[src/rtl/mem_port_arbiter_pkg.sv]
// Shared types for the unified-memory port arbiter: transaction owner, FSM state, byte-enable mask.
package mem_port_arbiter_pkg;

    typedef enum logic [1:0] {
        OWNER_NONE,
        OWNER_FETCH,
        OWNER_DATA
    } mem_owner_type;

    typedef enum logic [1:0] {
        ARB_IDLE,
        ARB_REQ,
        ARB_RESP
    } arb_state_type;

    // Wide enough for any supported DATA_W; users slice the low DATA_W/8 bits.
    localparam logic [63:0] MEM_BE_ALL = '1;

endpackage

[src/rtl/arb_priority_select.sv]
// Fetch/data winner selection with a bounded data-streak counter so fetch cannot starve.
module arb_priority_select
    import mem_port_arbiter_pkg::*;
#(
    parameter int unsigned MAX_STREAK = 4
) (
    input  logic          clk,
    input  logic          reset_n,
    input  logic          arb_en,
    input  logic          if_req,
    input  logic          dm_req,
    output mem_owner_type winner
);

    localparam logic [3:0] STREAK_MAX = 4'(MAX_STREAK);

    logic [3:0] streak_q, streak_d;

    always_comb begin
        winner = OWNER_NONE;
        if (arb_en) begin
            if (dm_req && !(if_req && streak_q == STREAK_MAX)) begin
                winner = OWNER_DATA;
            end else if (if_req) begin
                winner = OWNER_FETCH;
            end
        end
    end

    always_comb begin
        streak_d = streak_q;
        if (arb_en) begin
            if (winner == OWNER_FETCH || !if_req) begin
                streak_d = '0;
            end else if (winner == OWNER_DATA && streak_q != STREAK_MAX) begin
                streak_d = streak_q + 4'd1;
            end
        end
    end

    always_ff @(posedge clk or negedge reset_n) begin
        if (!reset_n) begin
            streak_q <= '0;
        end else begin
            streak_q <= streak_d;
        end
    end

endmodule

[src/rtl/mem_port_arbiter.sv]
// Shares one single-ported memory between instruction fetch and the LSU, one transaction
// outstanding at a time, with flush-killed fetch responses discarded.
module mem_port_arbiter
    import mem_port_arbiter_pkg::*;
#(
    parameter int unsigned ADDR_W     = 32,
    parameter int unsigned DATA_W     = 32,
    parameter int unsigned MAX_STREAK = 4
) (
    input  logic                clk,
    input  logic                reset_n,
    input  logic                if_req,
    input  logic [ADDR_W-1:0]   if_addr,
    input  logic                if_kill,
    output logic                if_gnt,
    output logic                if_rvalid,
    output logic [DATA_W-1:0]   if_rdata,
    output logic                if_stall,
    input  logic                dm_req,
    input  logic                dm_we,
    input  logic [DATA_W/8-1:0] dm_be,
    input  logic [ADDR_W-1:0]   dm_addr,
    input  logic [DATA_W-1:0]   dm_wdata,
    output logic                dm_gnt,
    output logic                dm_rvalid,
    output logic [DATA_W-1:0]   dm_rdata,
    output logic                mem_req,
    output logic                mem_we,
    output logic [DATA_W/8-1:0] mem_be,
    output logic [ADDR_W-1:0]   mem_addr,
    output logic [DATA_W-1:0]   mem_wdata,
    input  logic                mem_gnt,
    input  logic                mem_rvalid,
    input  logic [DATA_W-1:0]   mem_rdata
);

    localparam int unsigned BE_W = DATA_W / 8;
    localparam logic [BE_W-1:0] BE_ALL = MEM_BE_ALL[BE_W-1:0];

    arb_state_type       state_q, state_d;
    mem_owner_type       owner_q, owner_d;
    mem_owner_type       winner;
    logic                killed_q, killed_d;
    logic                mem_we_q, mem_we_d;
    logic [BE_W-1:0]     mem_be_q, mem_be_d;
    logic [ADDR_W-1:0]   mem_addr_q, mem_addr_d;
    logic [DATA_W-1:0]   mem_wdata_q, mem_wdata_d;
    logic                arb_en;
    logic                resp_fire;

    // Gating with reset_n keeps the combinational grants quiet while reset is held.
    assign arb_en = (state_q == ARB_IDLE) && reset_n;

    arb_priority_select #(
        .MAX_STREAK (MAX_STREAK)
    ) u_prio (
        .clk     (clk),
        .reset_n (reset_n),
        .arb_en  (arb_en),
        .if_req  (if_req),
        .dm_req  (dm_req),
        .winner  (winner)
    );

    always_comb begin
        state_d     = state_q;
        owner_d     = owner_q;
        killed_d    = killed_q;
        mem_we_d    = mem_we_q;
        mem_be_d    = mem_be_q;
        mem_addr_d  = mem_addr_q;
        mem_wdata_d = mem_wdata_q;
        unique case (state_q)
            ARB_IDLE: begin
                if (winner == OWNER_FETCH) begin
                    owner_d     = OWNER_FETCH;
                    killed_d    = if_kill;
                    mem_we_d    = 1'b0;
                    mem_be_d    = BE_ALL;
                    mem_addr_d  = if_addr;
                    mem_wdata_d = '0;
                    state_d     = ARB_REQ;
                end else if (winner == OWNER_DATA) begin
                    owner_d     = OWNER_DATA;
                    mem_we_d    = dm_we;
                    mem_be_d    = dm_be;
                    mem_addr_d  = dm_addr;
                    mem_wdata_d = dm_wdata;
                    state_d     = ARB_REQ;
                end
            end
            ARB_REQ: begin
                if (if_kill && owner_q == OWNER_FETCH) killed_d = 1'b1;
                if (mem_gnt) state_d = ARB_RESP;
            end
            ARB_RESP: begin
                if (if_kill && owner_q == OWNER_FETCH) killed_d = 1'b1;
                if (mem_rvalid) begin
                    state_d  = ARB_IDLE;
                    owner_d  = OWNER_NONE;
                    killed_d = 1'b0;
                end
            end
            default: state_d = ARB_IDLE;
        endcase
    end

    always_ff @(posedge clk or negedge reset_n) begin
        if (!reset_n) begin
            state_q     <= ARB_IDLE;
            owner_q     <= OWNER_NONE;
            killed_q    <= 1'b0;
            mem_we_q    <= 1'b0;
            mem_be_q    <= '0;
            mem_addr_q  <= '0;
            mem_wdata_q <= '0;
        end else begin
            state_q     <= state_d;
            owner_q     <= owner_d;
            killed_q    <= killed_d;
            mem_we_q    <= mem_we_d;
            mem_be_q    <= mem_be_d;
            mem_addr_q  <= mem_addr_d;
            mem_wdata_q <= mem_wdata_d;
        end
    end

    assign resp_fire = (state_q == ARB_RESP) && mem_rvalid;

    always_comb begin
        if_gnt    = (winner == OWNER_FETCH);
        dm_gnt    = (winner == OWNER_DATA);
        // A kill arriving together with the response still discards it.
        if_rvalid = resp_fire && owner_q == OWNER_FETCH && !killed_q && !if_kill;
        dm_rvalid = resp_fire && owner_q == OWNER_DATA;
        if_rdata  = if_rvalid ? mem_rdata : '0;
        dm_rdata  = dm_rvalid ? mem_rdata : '0;
        if_stall  = reset_n && if_req && !if_rvalid;
    end

    assign mem_req   = (state_q == ARB_REQ);
    assign mem_we    = mem_we_q;
    assign mem_be    = mem_be_q;
    assign mem_addr  = mem_addr_q;
    assign mem_wdata = mem_wdata_q;

    a_rvalid_in_resp: assert property (
        @(posedge clk) disable iff (!reset_n) mem_rvalid |-> (state_q == ARB_RESP)
    );

endmodule
[config.mk]
export PLATFORM = asap7
export DESIGN_NAME = mem_port_arbiter
export DESIGN_NICKNAME = d
export VERILOG_FILES = /design/src/rtl/mem_port_arbiter_pkg.sv /design/src/rtl/arb_priority_select.sv /design/src/rtl/mem_port_arbiter.sv
export SDC_FILE = /design/constraint.sdc
export NUM_CORES = 1
export LEC_CHECK = 0
export ABC_AREA = 1
export BUFFER_PORTS_ARGS = -buffer_cell BUFx2_ASAP7_75t_R
export CAP_MARGIN = 20
export CORE_MARGIN = 1
export CORE_UTILIZATION = 50
export CORNER = BC
export DETAILED_ROUTE_END_ITERATION = 8
export PLACE_DENSITY = 0.85
export SKIP_CTS_REPAIR_TIMING = 1
export SLEW_MARGIN = 20
export SYNTH_ARGS = -nofsm -noshare
export SYNTH_HDL_FRONTEND = slang
export SYNTH_SLANG_ARGS = --single-unit
[constraint.sdc]
# times in ps, capacitances in fF
create_clock -name clk -period 552 [get_ports clk]
set_clock_uncertainty 10 [all_clocks]
set_input_delay 27.6 -clock clk [delete_from_list [all_inputs] [get_ports clk]]
set_output_delay 27.6 -clock clk [all_outputs]
set_load 2 [all_outputs]
; ---- Word-level counts from Yosys, hierarchy flattened
; Cells that the tools add are included.
[totals]
ff_bits = 78
latchBits = 0
mem_bits_rw = 0
romBits = 0
in_bits = 140
output_inout_bits = 139
word_cells = 76
n_memories = 0
[classes]
add_sub_neg = 1
mul = 0
div_mod_pow = 0
n_lt_le_gt_ge = 0
n_eq_ne = 12
shift = 0
mux = 27
n_bitwise = 0
reduce_logical = 28
[op_table]
columns = operator, n
row1 = $mux W32, 6
row2 = $mux W2, 8
row3 = $mux W4, 4
row4 = $logic_and A1 B1 Y1, 12
row5 = $eq A2 B1 Y1 const B, 3
row6 = $eq A2 B2 Y1 const B, 3
row7 = $mux W1, 6
row8 = $pmux W2 S3, 1
row9 = $reduce_and A2 Y1, 3
row10 = $reduce_and A3 Y1, 2
row11 = $reduce_bool A2 Y1, 3
row12 = $logic_not A1 Y1, 5
row13 = $add A4 B1 Y4 const B, 1
row14 = $eq A4 B3 Y1 const B, 1
row15 = $ne A2 B2 Y1 const B, 2
row16 = $ne A4 B3 Y1 const B, 1
row17 = $pmux W2 S2, 1
row18 = $ne A3 B3 Y1 const B, 1
row19 = $pmux W1 S3, 1
row20 = $reduce_bool A3 Y1, 1
row21 = $logic_not A2 Y1, 1
row22 = $ne A2 B1 Y1 const B, 1
row23 = $logic_or A1 B1 Y1, 1

; ---- Logic depth before layout (Yosys ltp)
; Gate-level depths: netlist of the first run.
[depth]
ltp_word = 10
ltp_mapped = 10
ltp_nobuf = 7

; ---- By module
; A second synthesis of the first run with hierarchy kept.
[hier_totals]
hier_cells = 584
area_unflattened_um2 = 72.987
[by_module_without_submodules]
columns = mod, n_inst, cells_each, area_each_um2, seq_area_each_um2
row1 = mem_port_arbiter, 1, 555, 69.138, 28.052
row2 = arb_priority_select, 1, 29, 3.849, 1.516

; ---- Least setup slack after synthesis of the first run
; No wires, ideal clock.
[synth_path]
path_kind = flip-flop to output port
start = register state_q[1]
end = output if_rdata[22]
t_arrival_ps = 162.1
required_ps = 514.4
setup_slack_ps = 352.3
path_stages_with_launch = 8
path_buffers = 1
cell_sequence = DFFASRHQNx1 INVx1 NAND2x1 INVx1 NAND2x1 NOR2x1 BUFx2 AND2x2
[synth_via]
elab_chain_cells = 6
[synth_lines]
columns = element, line_no
row1 = start: declaration, mem_port_arbiter.sv:40  ; arb_state_type state_q, state_d;
row2 = start signal: assignment, mem_port_arbiter.sv:118  ; state_q <= state_d;
row3 = $eq A2 B2 Y1, mem_port_arbiter.sv:128  ; assign resp_fire = (state_q == ARB_RESP) && mem_rvalid;
row4 = $logic_and A1 B1 Y1, mem_port_arbiter.sv:128
row5 = $logic_and A1 B1 Y1 (3 in a row), mem_port_arbiter.sv:134  ; if_rvalid = resp_fire && owner_q == OWNER_FETCH && !killed_q && !if_kill;
row6 = net if_rvalid, mem_port_arbiter.sv:16  ; output logic if_rvalid,
row7 = $mux W32, mem_port_arbiter.sv:136  ; if_rdata = if_rvalid ? mem_rdata : '0;
row8 = end: declaration, mem_port_arbiter.sv:17  ; output logic [DATA_W-1:0] if_rdata,
; The timed path passes the listed nets, and every way through them passes these cells.

; ---- Worst setup path in the final report of the first run
[layout_path]
start = register u_prio.streak_q[0]
end = output if_gnt
[layout_via]
elab_chain_cells = 7
[layout_lines]
columns = element, line_no
row1 = start: declaration, arb_priority_select.sv:17  ; logic [3:0] streak_q, streak_d;
row2 = start signal: assignment, arb_priority_select.sv:45  ; streak_q <= streak_d;
row3 = $eq A4 B3 Y1, arb_priority_select.sv:22  ; if (dm_req && !(if_req && streak_q == STREAK_MAX)) begin
row4 = $logic_and A1 B1 Y1, arb_priority_select.sv:22
row5 = $logic_not A1 Y1, arb_priority_select.sv:22
row6 = $logic_and A1 B1 Y1, arb_priority_select.sv:22
row7 = $mux W2, arb_priority_select.sv:22
row8 = $mux W2, arb_priority_select.sv:21  ; if (arb_en) begin
row9 = $eq A2 B1 Y1, mem_port_arbiter.sv:131  ; if_gnt = (winner == OWNER_FETCH);
row10 = end: declaration, mem_port_arbiter.sv:15  ; output logic if_gnt,
; Every way passes these cells.

==> results of run 1 <==
-- power by group through the flow --
stage / logic [mW] / registers [mW] / clock network (mW)
CTS: 0.564 / 0.404 / 0.146
finish: 0.647 / 0.406 / 0.147
floorplan: 0.410 / 0.401 / 0
global route: 0.675 / 0.410 / 0.154
detailed placement: 0.563 / 0.409 / 0
global placement: 0.558 / 0.408 / 0
-- area by class of cell --
| class | instances | area (um2) | area share |
|---|---|---|---|
| clock buffer | 12 | 1.40 | 0.0126 |
| clock inverter | 4 | 0.350 | 0.00316 |
| inverter | 151 | 6.65 | 0.0600 |
| multi-input combinational | 320 | 32.9 | 0.297 |
| sequential | 78 | 29.6 | 0.267 |
| tap | 88 | 2.57 | 0.0232 |
| tie | 78 | 3.41 | 0.0308 |
| timing repair buffer | 465 | 34.0 | 0.307 |
-- registers in the layout, summed over array words and instances, names as in the netlist --
register         count
mem_we               1
mem_wdata           32
mem_be               4
mem_addr            32
u_prio.streak_q      4
killed_q             1
state_q              2
owner_q              2
-- path summary, 6_finish.rpt --
check / start / to / cells past startpoint
max: u_prio.streak_q[0] / if_gnt / 5
min reg2reg: mem_wdata[22] / mem_wdata[22] / 1
min: dm_wdata[22] / mem_wdata[22] / 5
min in group asynchronous: reset_n / mem_addr[1] / 3
max reg2reg: u_prio.streak_q[0] / mem_addr[17] / 6
max in group asynchronous: reset_n / mem_wdata[13] / 3
-- worst min-delay path: stages --
cell     delay [ps]
BUFx2            10
BUFx2            12
BUFx2            12
INVx1             6
OAI22x1           6
-- cells by family after synthesis --
| logic type | after synthesis | share of synthesized area |
|---|---|---|
| other | 1 | 0.000606 |
| buffers and inverters | 182 | 0.135 |
| DFF | 78 | 0.409 |
| AOI/OAI and AO/OA | 122 | 0.207 |
| and+or+nand+nor | 198 | 0.248 |
-- Yosys cell counts --
| cell type | instances |
|---|---|
| BUFx2 | 11 |
| BUFx12f | 2 |
| AND2x2 | 68 |
| NAND2x2 | 2 |
| NAND3x1 | 4 |
| BUFx6f | 3 |
| AOI21x1 | 5 |
| AND3x1 | 1 |
| TIEHIx1 | 1 |
| AND3x4 | 1 |
| AND4x1 | 1 |
| NOR2x1 | 44 |
| OAI21x1 | 75 |
| NAND2x1 | 75 |
| OA21x2 | 2 |
| INVx2 | 3 |
| OAI22x1 | 33 |
| INVx1 | 148 |
| OR4x1 | 1 |
| AO21x1 | 7 |
| NOR2x2 | 1 |
| DFFASRHQNx1 | 78 |
| BUFx3 | 15 |
-- placed cells by master (no fill, tap or decap), drive strengths merged --
| cell type | synthesis | layout |
|---|---|---|
| AND2 | 68 | 68 |
| AND3 | 2 | 2 |
| AND4 | 1 | 1 |
| AO21 | 7 | 7 |
| AOI21 | 5 | 5 |
| BUF | 31 | 477 |
| DFFASRHQN | 78 | 78 |
| INV | 151 | 155 |
| NAND2 | 77 | 77 |
| NAND3 | 4 | 4 |
| NOR2 | 45 | 45 |
| OA21 | 2 | 2 |
| OAI21 | 75 | 75 |
| OAI22 | 33 | 33 |
| OR4 | 1 | 1 |
| TIEHI | 1 | 78 |
-- per-layer routing --
| metal | GRT usage | wire [um] | up-vias | share of wire |
|---|---|---|---|---|
| M6 | 0 | 0 | 0 | 0 |
| M1 | - | - | 2694 | - |
| M4 | 0.0669 | 288 | 208 | 0.13 |
| M5 | 0.0550 | 178 | 0 | 0.081 |
| M3 | 0.207 | 1040 | 626 | 0.48 |
| M2 | 0.244 | 677 | 3592 | 0.31 |
| M7 | 0 | 0 | - | 0 |
==> summary.md, run 1 <==
| Metric | Value |
|---|---|
| DRC viols | `0` |
| NetSw | `between 0.5 and 0.6 mW` |
| Maxcap violations | `0` |
| Setup TNS | `0 ps` |
| Total power | `approximately 1.2 mW` |
| Final worst slack | `220 ps` |
| End-of-flow core utilization | `0.778` |
| Routability Congestion | `around 0.60` |
| Port Buf Inserts | `278` |
| Initial DRC count | `approximately 140` |
| CTS tree | `built` |
| F_max | `3020 MHz` |
| CP max stage cell | `NAND2x2` |
| Ant diodes | `0` |
| Cell family with most CP delay | `simple AND/OR/NAND/NOR gates` |
| Die area | `197 um2` |
| Setup CP Type | `reg2out` |
| Final wirelength | `~2.2 mm` |
| Leak Pwr | `about 54 nW` |
| Cell internal pwr | `about 0.69 mW` |
| Max incr delay on CP | `70 ps` |
| Slew HR | `0.232` |
| Vias in the first global route | `slightly below 6000` |
| Share of Yosys cell area claimed by the top area cell type | `0.409` |
| # rows | `44` |
| Mapped Area | `72.2 um2` |
| Fin area | `111 um2` |
| Area grow syn2layout | `53.4%` |
| Place WS | `approximately 270 ps` |
| Syn Inst Count | `581` |
| Arr. time, crit path | `about 300 ps` |
| Grt total ovfl | `0` |
| Hold Path Class | `in2reg` |
| Die height | `14.0 um` |
| I/O Pins | `between 200 and 300` |
| Netlist cell types | `23` |
| Seq pwr share | `0.339` |
| Final hold violations | `0` |
| Cell mode on critical path | `NAND2x2` |
| Nets@finish | `1243` |
| Inst Count DP | `approximately 1000` |
| Fin cells | `1196` |
| Synth Warn # | `1` |
| Worst setup SP type | `flip-flop` |
| Max clock buf depth | `2` |
| Crit path capture type | `output pin` |
| Unrepaired setup endpoints after global routing | `no` |
| Clk root buf | `BUFx4` |
| Switch share | `0.425` |
| First-pass GRT wire length | `between 2 and 3 mm` |
| Drt first pass iters | `4` |
| Core area | `about 140 um2` |
| Yosys top cell by area | `DFFASRHQNx1` |
| Hold Worst Slack | `1.65 ps` |
| Endpoints failing setup | `0` |
| Total track usage | `0.115` |
| CTS buffer count | `9` |
| Worst Path Required | `approximately 510 ps` |
| Maximum vdd drop | `2.82 mV` |
| Logic pwr share | `0.539` |
| Layout filler cell count | `roughly 660` |
| Worst-Skew Late Latency | `49 ps` |
| Post-synthesis average cell area | `0.124 um2` |
| Yosys reg bits | `78` |
| H-tree levels | `3` |
| Worst-path clk slew | `about 20 ps` |
| Cell area power density | `10800 nW/um2` |
| Routed len/inst | `1.83 um` |
| Largest net degree at the start of global routing | `63` |
| Via-per-instance ratio | `5.95` |
| Dpl cell area | `95.8 um2` |
| Power share of the clock group | `0.122` |
| Die width | `approximately 14 um` |
| Flop-to-flop setup slack | `279 ps` |
| Clock sink count | `78` |
| Antenna Nets Post-Route | `0` |
| Post-detail-place hpwl | `1.42 mm` |
| Critical Path, Cell by Cell | `NAND2x2 -> OAI21x1 -> NAND2x2 -> INVx2 -> BUFx2` |
| Share of post-route cells with drive strength above 1 | `0.504` |
| Synth area leaders | `DFFASRHQNx1 (41%), OAI21x1 (12%), NAND2x1 (9.1%)` |
| Fin crit period | `332 ps` |
| WP buf/inv | `2` |
| Crit Path Max Fanout | `37` |
| Slew Viols, Final | `0` |
| Initial cell density of the core | `0.507` |
| Seq/Total Area, Yosys | `0.409` |
| Outcome | `completed` |
| Final period util | `0.601` |
| Vias | `about 7100` |
| Worst-margin pin slew | `246 ps` |
No activity file was read; power rests on OpenSTA's default activity.
==> run 2, diff against run 1 <==
--- a/config.mk
+++ b/config.mk
@@ -5,14 +5,14 @@
 export SDC_FILE = /design/constraint.sdc
 export NUM_CORES = 1
 export LEC_CHECK = 0
-export ABC_AREA = 1
+export ABC_AREA = 0
 export BUFFER_PORTS_ARGS = -buffer_cell BUFx2_ASAP7_75t_R
 export CAP_MARGIN = 20
 export CORE_MARGIN = 1
-export CORE_UTILIZATION = 50
+export CORE_UTILIZATION = 47
 export CORNER = BC
 export DETAILED_ROUTE_END_ITERATION = 8
-export PLACE_DENSITY = 0.85
+export PLACE_DENSITY = 0.82
 export SKIP_CTS_REPAIR_TIMING = 1
 export SLEW_MARGIN = 20
 export SYNTH_ARGS = -nofsm -noshare
==> constraint.sdc (replaced) <==
# times in ps, capacitances in fF
create_clock -name clk -period 330 [get_ports clk]
set_clock_uncertainty 10 [all_clocks]
set_input_delay 16.5 -clock clk [delete_from_list [all_inputs] [get_ports clk]]
set_output_delay 16.5 -clock clk [all_outputs]
set_load 2 [all_outputs]
==> summary.md, run 2 <==
| Metric | Value |
|---|---|
| Vias in the first global route | `5729` |
| WL M3 | `~1.1 mm` |
| Core area | `137 um2` |
| Fin crit period | `304 ps` |
| Flop-to-flop setup slack | `between 60 and 70 ps` |
| Ant diodes | `0` |
| Final period util | `0.920` |
| CTS tree | `built` |
| Crit Path Max Fanout | `33` |
| Maximum vdd drop | `about 6.8 mV` |
| DR WL M4 | `278 um` |
| Post-synthesis average cell area | `0.137 um2` |
| Total track usage | `0.113` |
| Crit path capture type | `output pin` |
| Nets@finish | `1139` |
| Share of Yosys cell area claimed by the top area cell type | `0.448` |
| Reg2Reg Depth | `6` |
| Worst Path Required | `between 300 and 400 ps` |
| Largest family of logic cells by synthesized area | `simple AND/OR/NAND/NOR gates` |
| Antenna Nets Post-Route | `0` |
| Setup TNS | `0 ps` |
| Max clock buf depth | `2` |
| Clk root buf | `BUFx4` |
| Yosys top cell by area | `DFFASRHQNx1` |
| Wire length on M2 | `~650 um` |
| Failing checks | `negative hold slack` |
| Worst-path clk slew | `18 ps` |
| # rows | `43` |
| Outcome | `finished with violations` |
| Cell internal pwr | `about 1.2 mW` |
| Maxcap violations | `0` |
| Die width | `13.8 um` |
| Most common library cell in the layout ignoring fill and taps | `BUFx2` |
| First-pass GRT wire length | `2.84 mm` |
| Mapped Area | `65.9 um2` |
| CTS buffer count | `9` |
| I/O Pins | `between 200 and 300` |
| Logic pwr share | `0.515` |
| Die height | `13.8 um` |
| Arr. time, crit path | `277 ps` |
| Share of post-route cells with drive strength above 1 | `0.562` |
| Largest net degree at the start of global routing | `80` |
| Setup CP Type | `reg2out` |
| Area share of and/or/nand/nor cells after synthesis | `0.227` |
| Worst setup SP type | `flip-flop` |
| NetSw | `between 0.7 and 0.8 mW` |
| Area grow syn2layout | `58.2%` |
| Dominant synthesized flop cell | `DFFASRHQNx1` |
| Switch share | `0.381` |
| Post-synthesis compound-gate area fraction | `0.188` |
| Most frequent cell after synthesis | `INVx1` |
| Cell area power density | `19000 nW/um2` |
| Seq/Total Area, Yosys | `0.448` |
| F_max | `roughly 3300 MHz` |
| H-tree levels | `3` |
| Global Route M4 Usage | `0.0540` |
| Hold Path Class | `in2async` |
| Fraction of registers with async set/reset | `1.00` |
| GRT M3 Usage | `0.218` |
| Fin cells | `1089` |
| Synth Warn # | `1` |
| Synth area leaders | `DFFASRHQNx1 (45%), AOI221x1 (9.9%), AND2x2 (9.3%)` |
| Netlist cell types | `26` |
| Post-synthesis xor/xnor area fraction | `0` |
| Grt total ovfl | `0` |
| Port Buf Inserts | `278` |
| Grt peak-use layer | `M2` |
| Post-synthesis adder-cell area fraction | `0` |
| Final hold violations | `approximately 100` |
| Via-per-instance ratio | `~6.3` |
| Routed len/inst | `1.96 um` |
| DRC viols | `0` |
| Initial DRC count | `103` |
| Endpoints failing setup | `0` |
| Syn Inst Count | `between 400 and 500` |
| Hold Worst Slack | `-26.7 ps` |
| Inst Count DP | `889` |
| Leak Pwr | `51.8 nW` |
| Clock sink count | `slightly below 80` |
| Seq pwr share | `0.360` |
| Power share of the clock group | `0.125` |
| Die area | `192 um2` |
| Vias | `6847` |
| Layout filler cell count | `629` |
| Total power | `1.98 mW` |
| Commonest non-fill, non-tap cells in the layout | `BUFx2 (463), INVx1 (119), DFFASRHQNx1 (78), TIEHIx1 (78), AND2x2 (70)` |
| Yosys reg bits | `about 80` |
| Slew Viols, Final | `0` |
| Routability Congestion | `0.653` |
| GR Util M2 | `0.234` |
| Worst-margin pin slew | `148 ps` |
| Slew HR | `0.537` |
| Final wirelength | `roughly 2.1 mm` |
| Initial cell density of the core | `0.482` |
| Drt first pass iters | `4` |
| Post-detail-place hpwl | `1.41 mm` |
| Synth cell count leaders | `INVx1 (119), DFFASRHQNx1 (78), AND2x2 (70), NOR2x1 (38), AO32x1 (35)` |
| Unrepaired setup endpoints after global routing | `no` |
| Worst-Skew Late Latency | `~48 ps` |
==> run 2: cell count changes after synthesis, moves of 29 or more <==
cell      delta
AO32x1      +35
NAND2x1     -71
OAI22x1     -33
AOI221x1    +32
OAI21x1     -74
AND4x1      +32
INVx1       -29
==> run 2: routing by layer <==
| layer | share of wire | vias up |
|---|---|---|
| M7 | 0 | - |
| M6 | 0 | 0 |
| M5 | 0.069 | 2 |
| M4 | 0.13 | 146 |
| M3 | 0.49 | 637 |
| M2 | 0.31 | 3507 |
| M1 | - | 2555 |
==> run 2: path summary, 6_finish.rpt <==
path,start,to
min in group clk,if_addr[6],mem_addr[6]
worst max register to register,state_q[1],mem_addr[22]
worst max-delay path,state_q[1],dm_rdata[8]
worst min register to register,mem_be[0],mem_be[0]
max in group asynchronous,reset_n,state_q[1]
worst min-delay path,reset_n,killed_q
==> run 2: kinds of logic after synthesis <==
family / count (synthesis)
other: 1
AND/OR/NAND/NOR: 161
AO/OA/AOI/OAI: 81
flip-flops: 78
buffers and inverters: 161
==> run 2: final cells by class <==
class / count / area, um2 / share of cell area
tie cells: 78 / 3.41 / 0.0327
flip-flops and latches: 78 / 29.6 / 0.283
multi-input cells: 242 / 27.3 / 0.262
clock inverters: 4 / 0.350 / 0.00335
well taps: 86 / 2.51 / 0.0240
repair buffers: 470 / 34.5 / 0.331
inverters: 120 / 5.26 / 0.0505
clock buffers: 11 / 1.39 / 0.0133
==> run 2: worst max-delay path, cell delays in order (launching register included) <==
cell	delay, ps
DFFASRHQNx1	54
INVx1	14
AND3x1	32
AND3x1	78
AND2x2	30
BUFx2	16
==> run 2: power groups by stage <==
| stage | Combinational [mW] | Clock, mW | Sequential (mW) |
|---|---|---|---|
| floorplan | 0.572 | 0 | 0.703 |
| global placement | 0.820 | 0 | 0.717 |
| detailed placement | 0.827 | 0 | 0.720 |
| CTS | 0.830 | 0.246 | 0.710 |
| global route | 1.07 | 0.257 | 0.723 |
| finish | 1.02 | 0.247 | 0.715 |
==> run 2: stage by stage <==
| stage | utilization | instance area (um2) | hold slack [ps] | worst slack (ps) |
|---|---|---|---|---|
| floorplan | - | 69.3 | -10.4 | 133 |
| global placement | 0.652 | 89.1 | 15.1 | 89.2 |
| detailed placement | 0.652 | 89.1 | 15.3 | 81.8 |
| CTS | 0.664 | 90.8 | -38.0 | 27.4 |
| global route | 0.763 | 104 | -29.6 | 15.9 |
| finish | 0.763 | 104 | -26.7 | 26.5 |
==> run 3, diff against run 2 <==
--- a/config.mk
+++ b/config.mk
@@ -9,10 +9,11 @@
 export BUFFER_PORTS_ARGS = -buffer_cell BUFx2_ASAP7_75t_R
 export CAP_MARGIN = 20
 export CORE_MARGIN = 1
-export CORE_UTILIZATION = 47
+export CORE_UTILIZATION = 50
 export CORNER = BC
 export DETAILED_ROUTE_END_ITERATION = 8
-export PLACE_DENSITY = 0.82
+export MAX_ROUTING_LAYER = M5
+export PLACE_DENSITY = 0.87
 export SKIP_CTS_REPAIR_TIMING = 1
 export SLEW_MARGIN = 20
 export SYNTH_ARGS = -nofsm -noshare
==> constraint.sdc (replaced) <==
# times in ps, capacitances in fF
create_clock -name clk -period 360 [get_ports clk]
set_clock_uncertainty 10 [all_clocks]
set_input_delay 18 -clock clk [delete_from_list [all_inputs] [get_ports clk]]
set_output_delay 18 -clock clk [all_outputs]
set_load 2 [all_outputs]
==> summary.md, run 3 (same netlist as run 2, synthesis figures left out) <==
| Metric | Value |
|---|---|
| Place WS | `between 100 and 150 ps` |
| Multi-input logic area | `27.3 um2` |
| Slew Viols, Final | `0` |
| Vias in the first global route | `~5700` |
| Total track usage | `0.153` |
| Maxcap violations | `0` |
| Cell area power density | `17800 nW/um2` |
| Initial DRC count | `140` |
| GR Util M2 | `0.252` |
| Setup CP Type | `reg2out` |
| Via-per-instance ratio | `~6.4` |
| Max clock buf depth | `2` |
| Final hold violations | `48` |
| Crit Path Max Fanout | `33` |
| Hold Worst Slack | `-28.1 ps` |
| Initial cell density of the core | `0.508` |
| Maximum vdd drop | `5.78 mV` |
| Final worst slack | `55.4 ps` |
| Worst Path Required | `332 ps` |
| Die width | `roughly 13 um` |
| Crit path capture type | `output pin` |
| Final period util | `0.846` |
| Port Buf Inserts | `278` |
| Leak Pwr | `51.6 nW` |
| Routed len/inst | `2.02 um` |
| Storage element area | `29.6 um2` |
| Unrepaired setup endpoints after global routing | `no` |
| First-pass GRT wire length | `2.76 mm` |
| Commonest non-fill, non-tap cells in the layout | `BUFx2 (459), INVx1 (119), DFFASRHQNx1 (78), TIEHIx1 (78), AND2x2 (70)` |
| Area grow syn2layout | `58.0%` |
| Setup TNS | `0 ps` |
| Core area | `130 um2` |
| Drt first pass iters | `4` |
| Ant diodes | `0` |
| Largest net degree at the start of global routing | `80` |
| # rows | `42` |
| Worst-Skew Late Latency | `approximately 47 ps` |
| Most common library cell in the layout ignoring fill and taps | `BUFx2` |
| F_max | `3280 MHz` |
| Die area | `182 um2` |
| Global Route M4 Usage | `0.0400` |
| Hold Path Class | `in2async` |
| Layout filler cell count | `526` |
| I/O Pins | `279` |
| Clk root buf | `BUFx4` |
| CTS tree | `built` |
| H-tree levels | `3` |
| DRC viols | `0` |
| Fin crit period | `305 ps` |
| Worst-margin pin slew | `approximately 170 ps` |
| CTS buffer count | `9` |
| Vias | `between 6000 and 7000` |
| Worst setup SP type | `flip-flop` |
| Share of post-route cells with drive strength above 1 | `0.560` |
| Grt total ovfl | `0` |
| Outcome | `finished with violations` |
| Die height | `13.5 um` |
| Nets@finish | `approximately 1100` |
| Worst-path clk slew | `between 15 and 20 ps` |
| Clock sink count | `78` |
| GRT M3 Usage | `0.232` |
| Failing checks | `negative hold slack` |
| Slew HR | `0.457` |
| Arr. time, crit path | `between 200 and 300 ps` |
| Routability Congestion | `0.666` |
| Endpoints failing setup | `0` |
| Final wirelength | `2.18 mm` |
| Post-detail-place hpwl | `1.37 mm` |
| Grt peak-use layer | `M2` |
| Antenna Nets Post-Route | `0` |
## run 3: path summary, 6_finish.rpt
| check | endpoint | slack (ps) | from | cells after the start |
|---|---|---|---|---|
| worst max-delay path | dm_rdata[23] | 55 | state_q[1] | 5 |
| worst min-delay path | mem_addr[29] | -28 | reset_n | 2 |
| worst max register to register | mem_addr[0] | 82 | u_prio.streak_q[0] | 6 |
| worst min register to register | mem_be[1] | 32 | mem_be[1] | 1 |
| max in group asynchronous | mem_addr[4] | 308 | reset_n | 2 |
| min in group clk | mem_addr[31] | -23 | if_addr[31] | 3 |
## run 3: final cells by class
cell class	instances	share of cell area
Clock inverter	3	0.00238
Timing Repair Buffer	464	0.327
Tap cell	84	0.0235
Tie cell	78	0.0328
Sequential cell	78	0.284
Inverter	120	0.0505
Multi-Input combinational cell	242	0.262
Clock buffer	13	0.0178
## run 3: critical path, cell delays in order, from the launching register on
cell and delay, ps:
DFFASRHQNx1 54, INVx1 15, AND3x1 32, AND3x1 78, AND2x2 30, BUFx2 16
## run 3: power by group
group	switching [mW]	leakage, nW	internal [mW]	total [mW]
registers	0.102	9.09	0.556	0.658
clock network	0.120	1.78	0.139	0.259
logic	0.475	40.8	0.464	0.939
## run 3: per-stage QoR
step / total power, mW / std cells / hold slack, ps / util / area (um2)
finish: 1.86 / 1082 / -28.1 / 0.802 / 104
CTS: 1.67 / 901 / -34.6 / 0.701 / 91.0
floorplan: 1.17 / 559 / -8.90 / - / 69.3
global route: 1.91 / 1082 / -23.9 / 0.802 / 104
global placement: 1.40 / 885 / 16.5 / 0.684 / 88.9
detailed placement: 1.42 / 885 / 16.8 / 0.684 / 88.9
## run 3: metal layers
metal  wire [um]  part of all wire  up-vias
M5           134             0.061        0
M3          1110              0.51      656
M4           284              0.13      149
M2           657              0.30     3570
M6             0                 0        0
M7             0                 0        -
M1             -                 -     2544
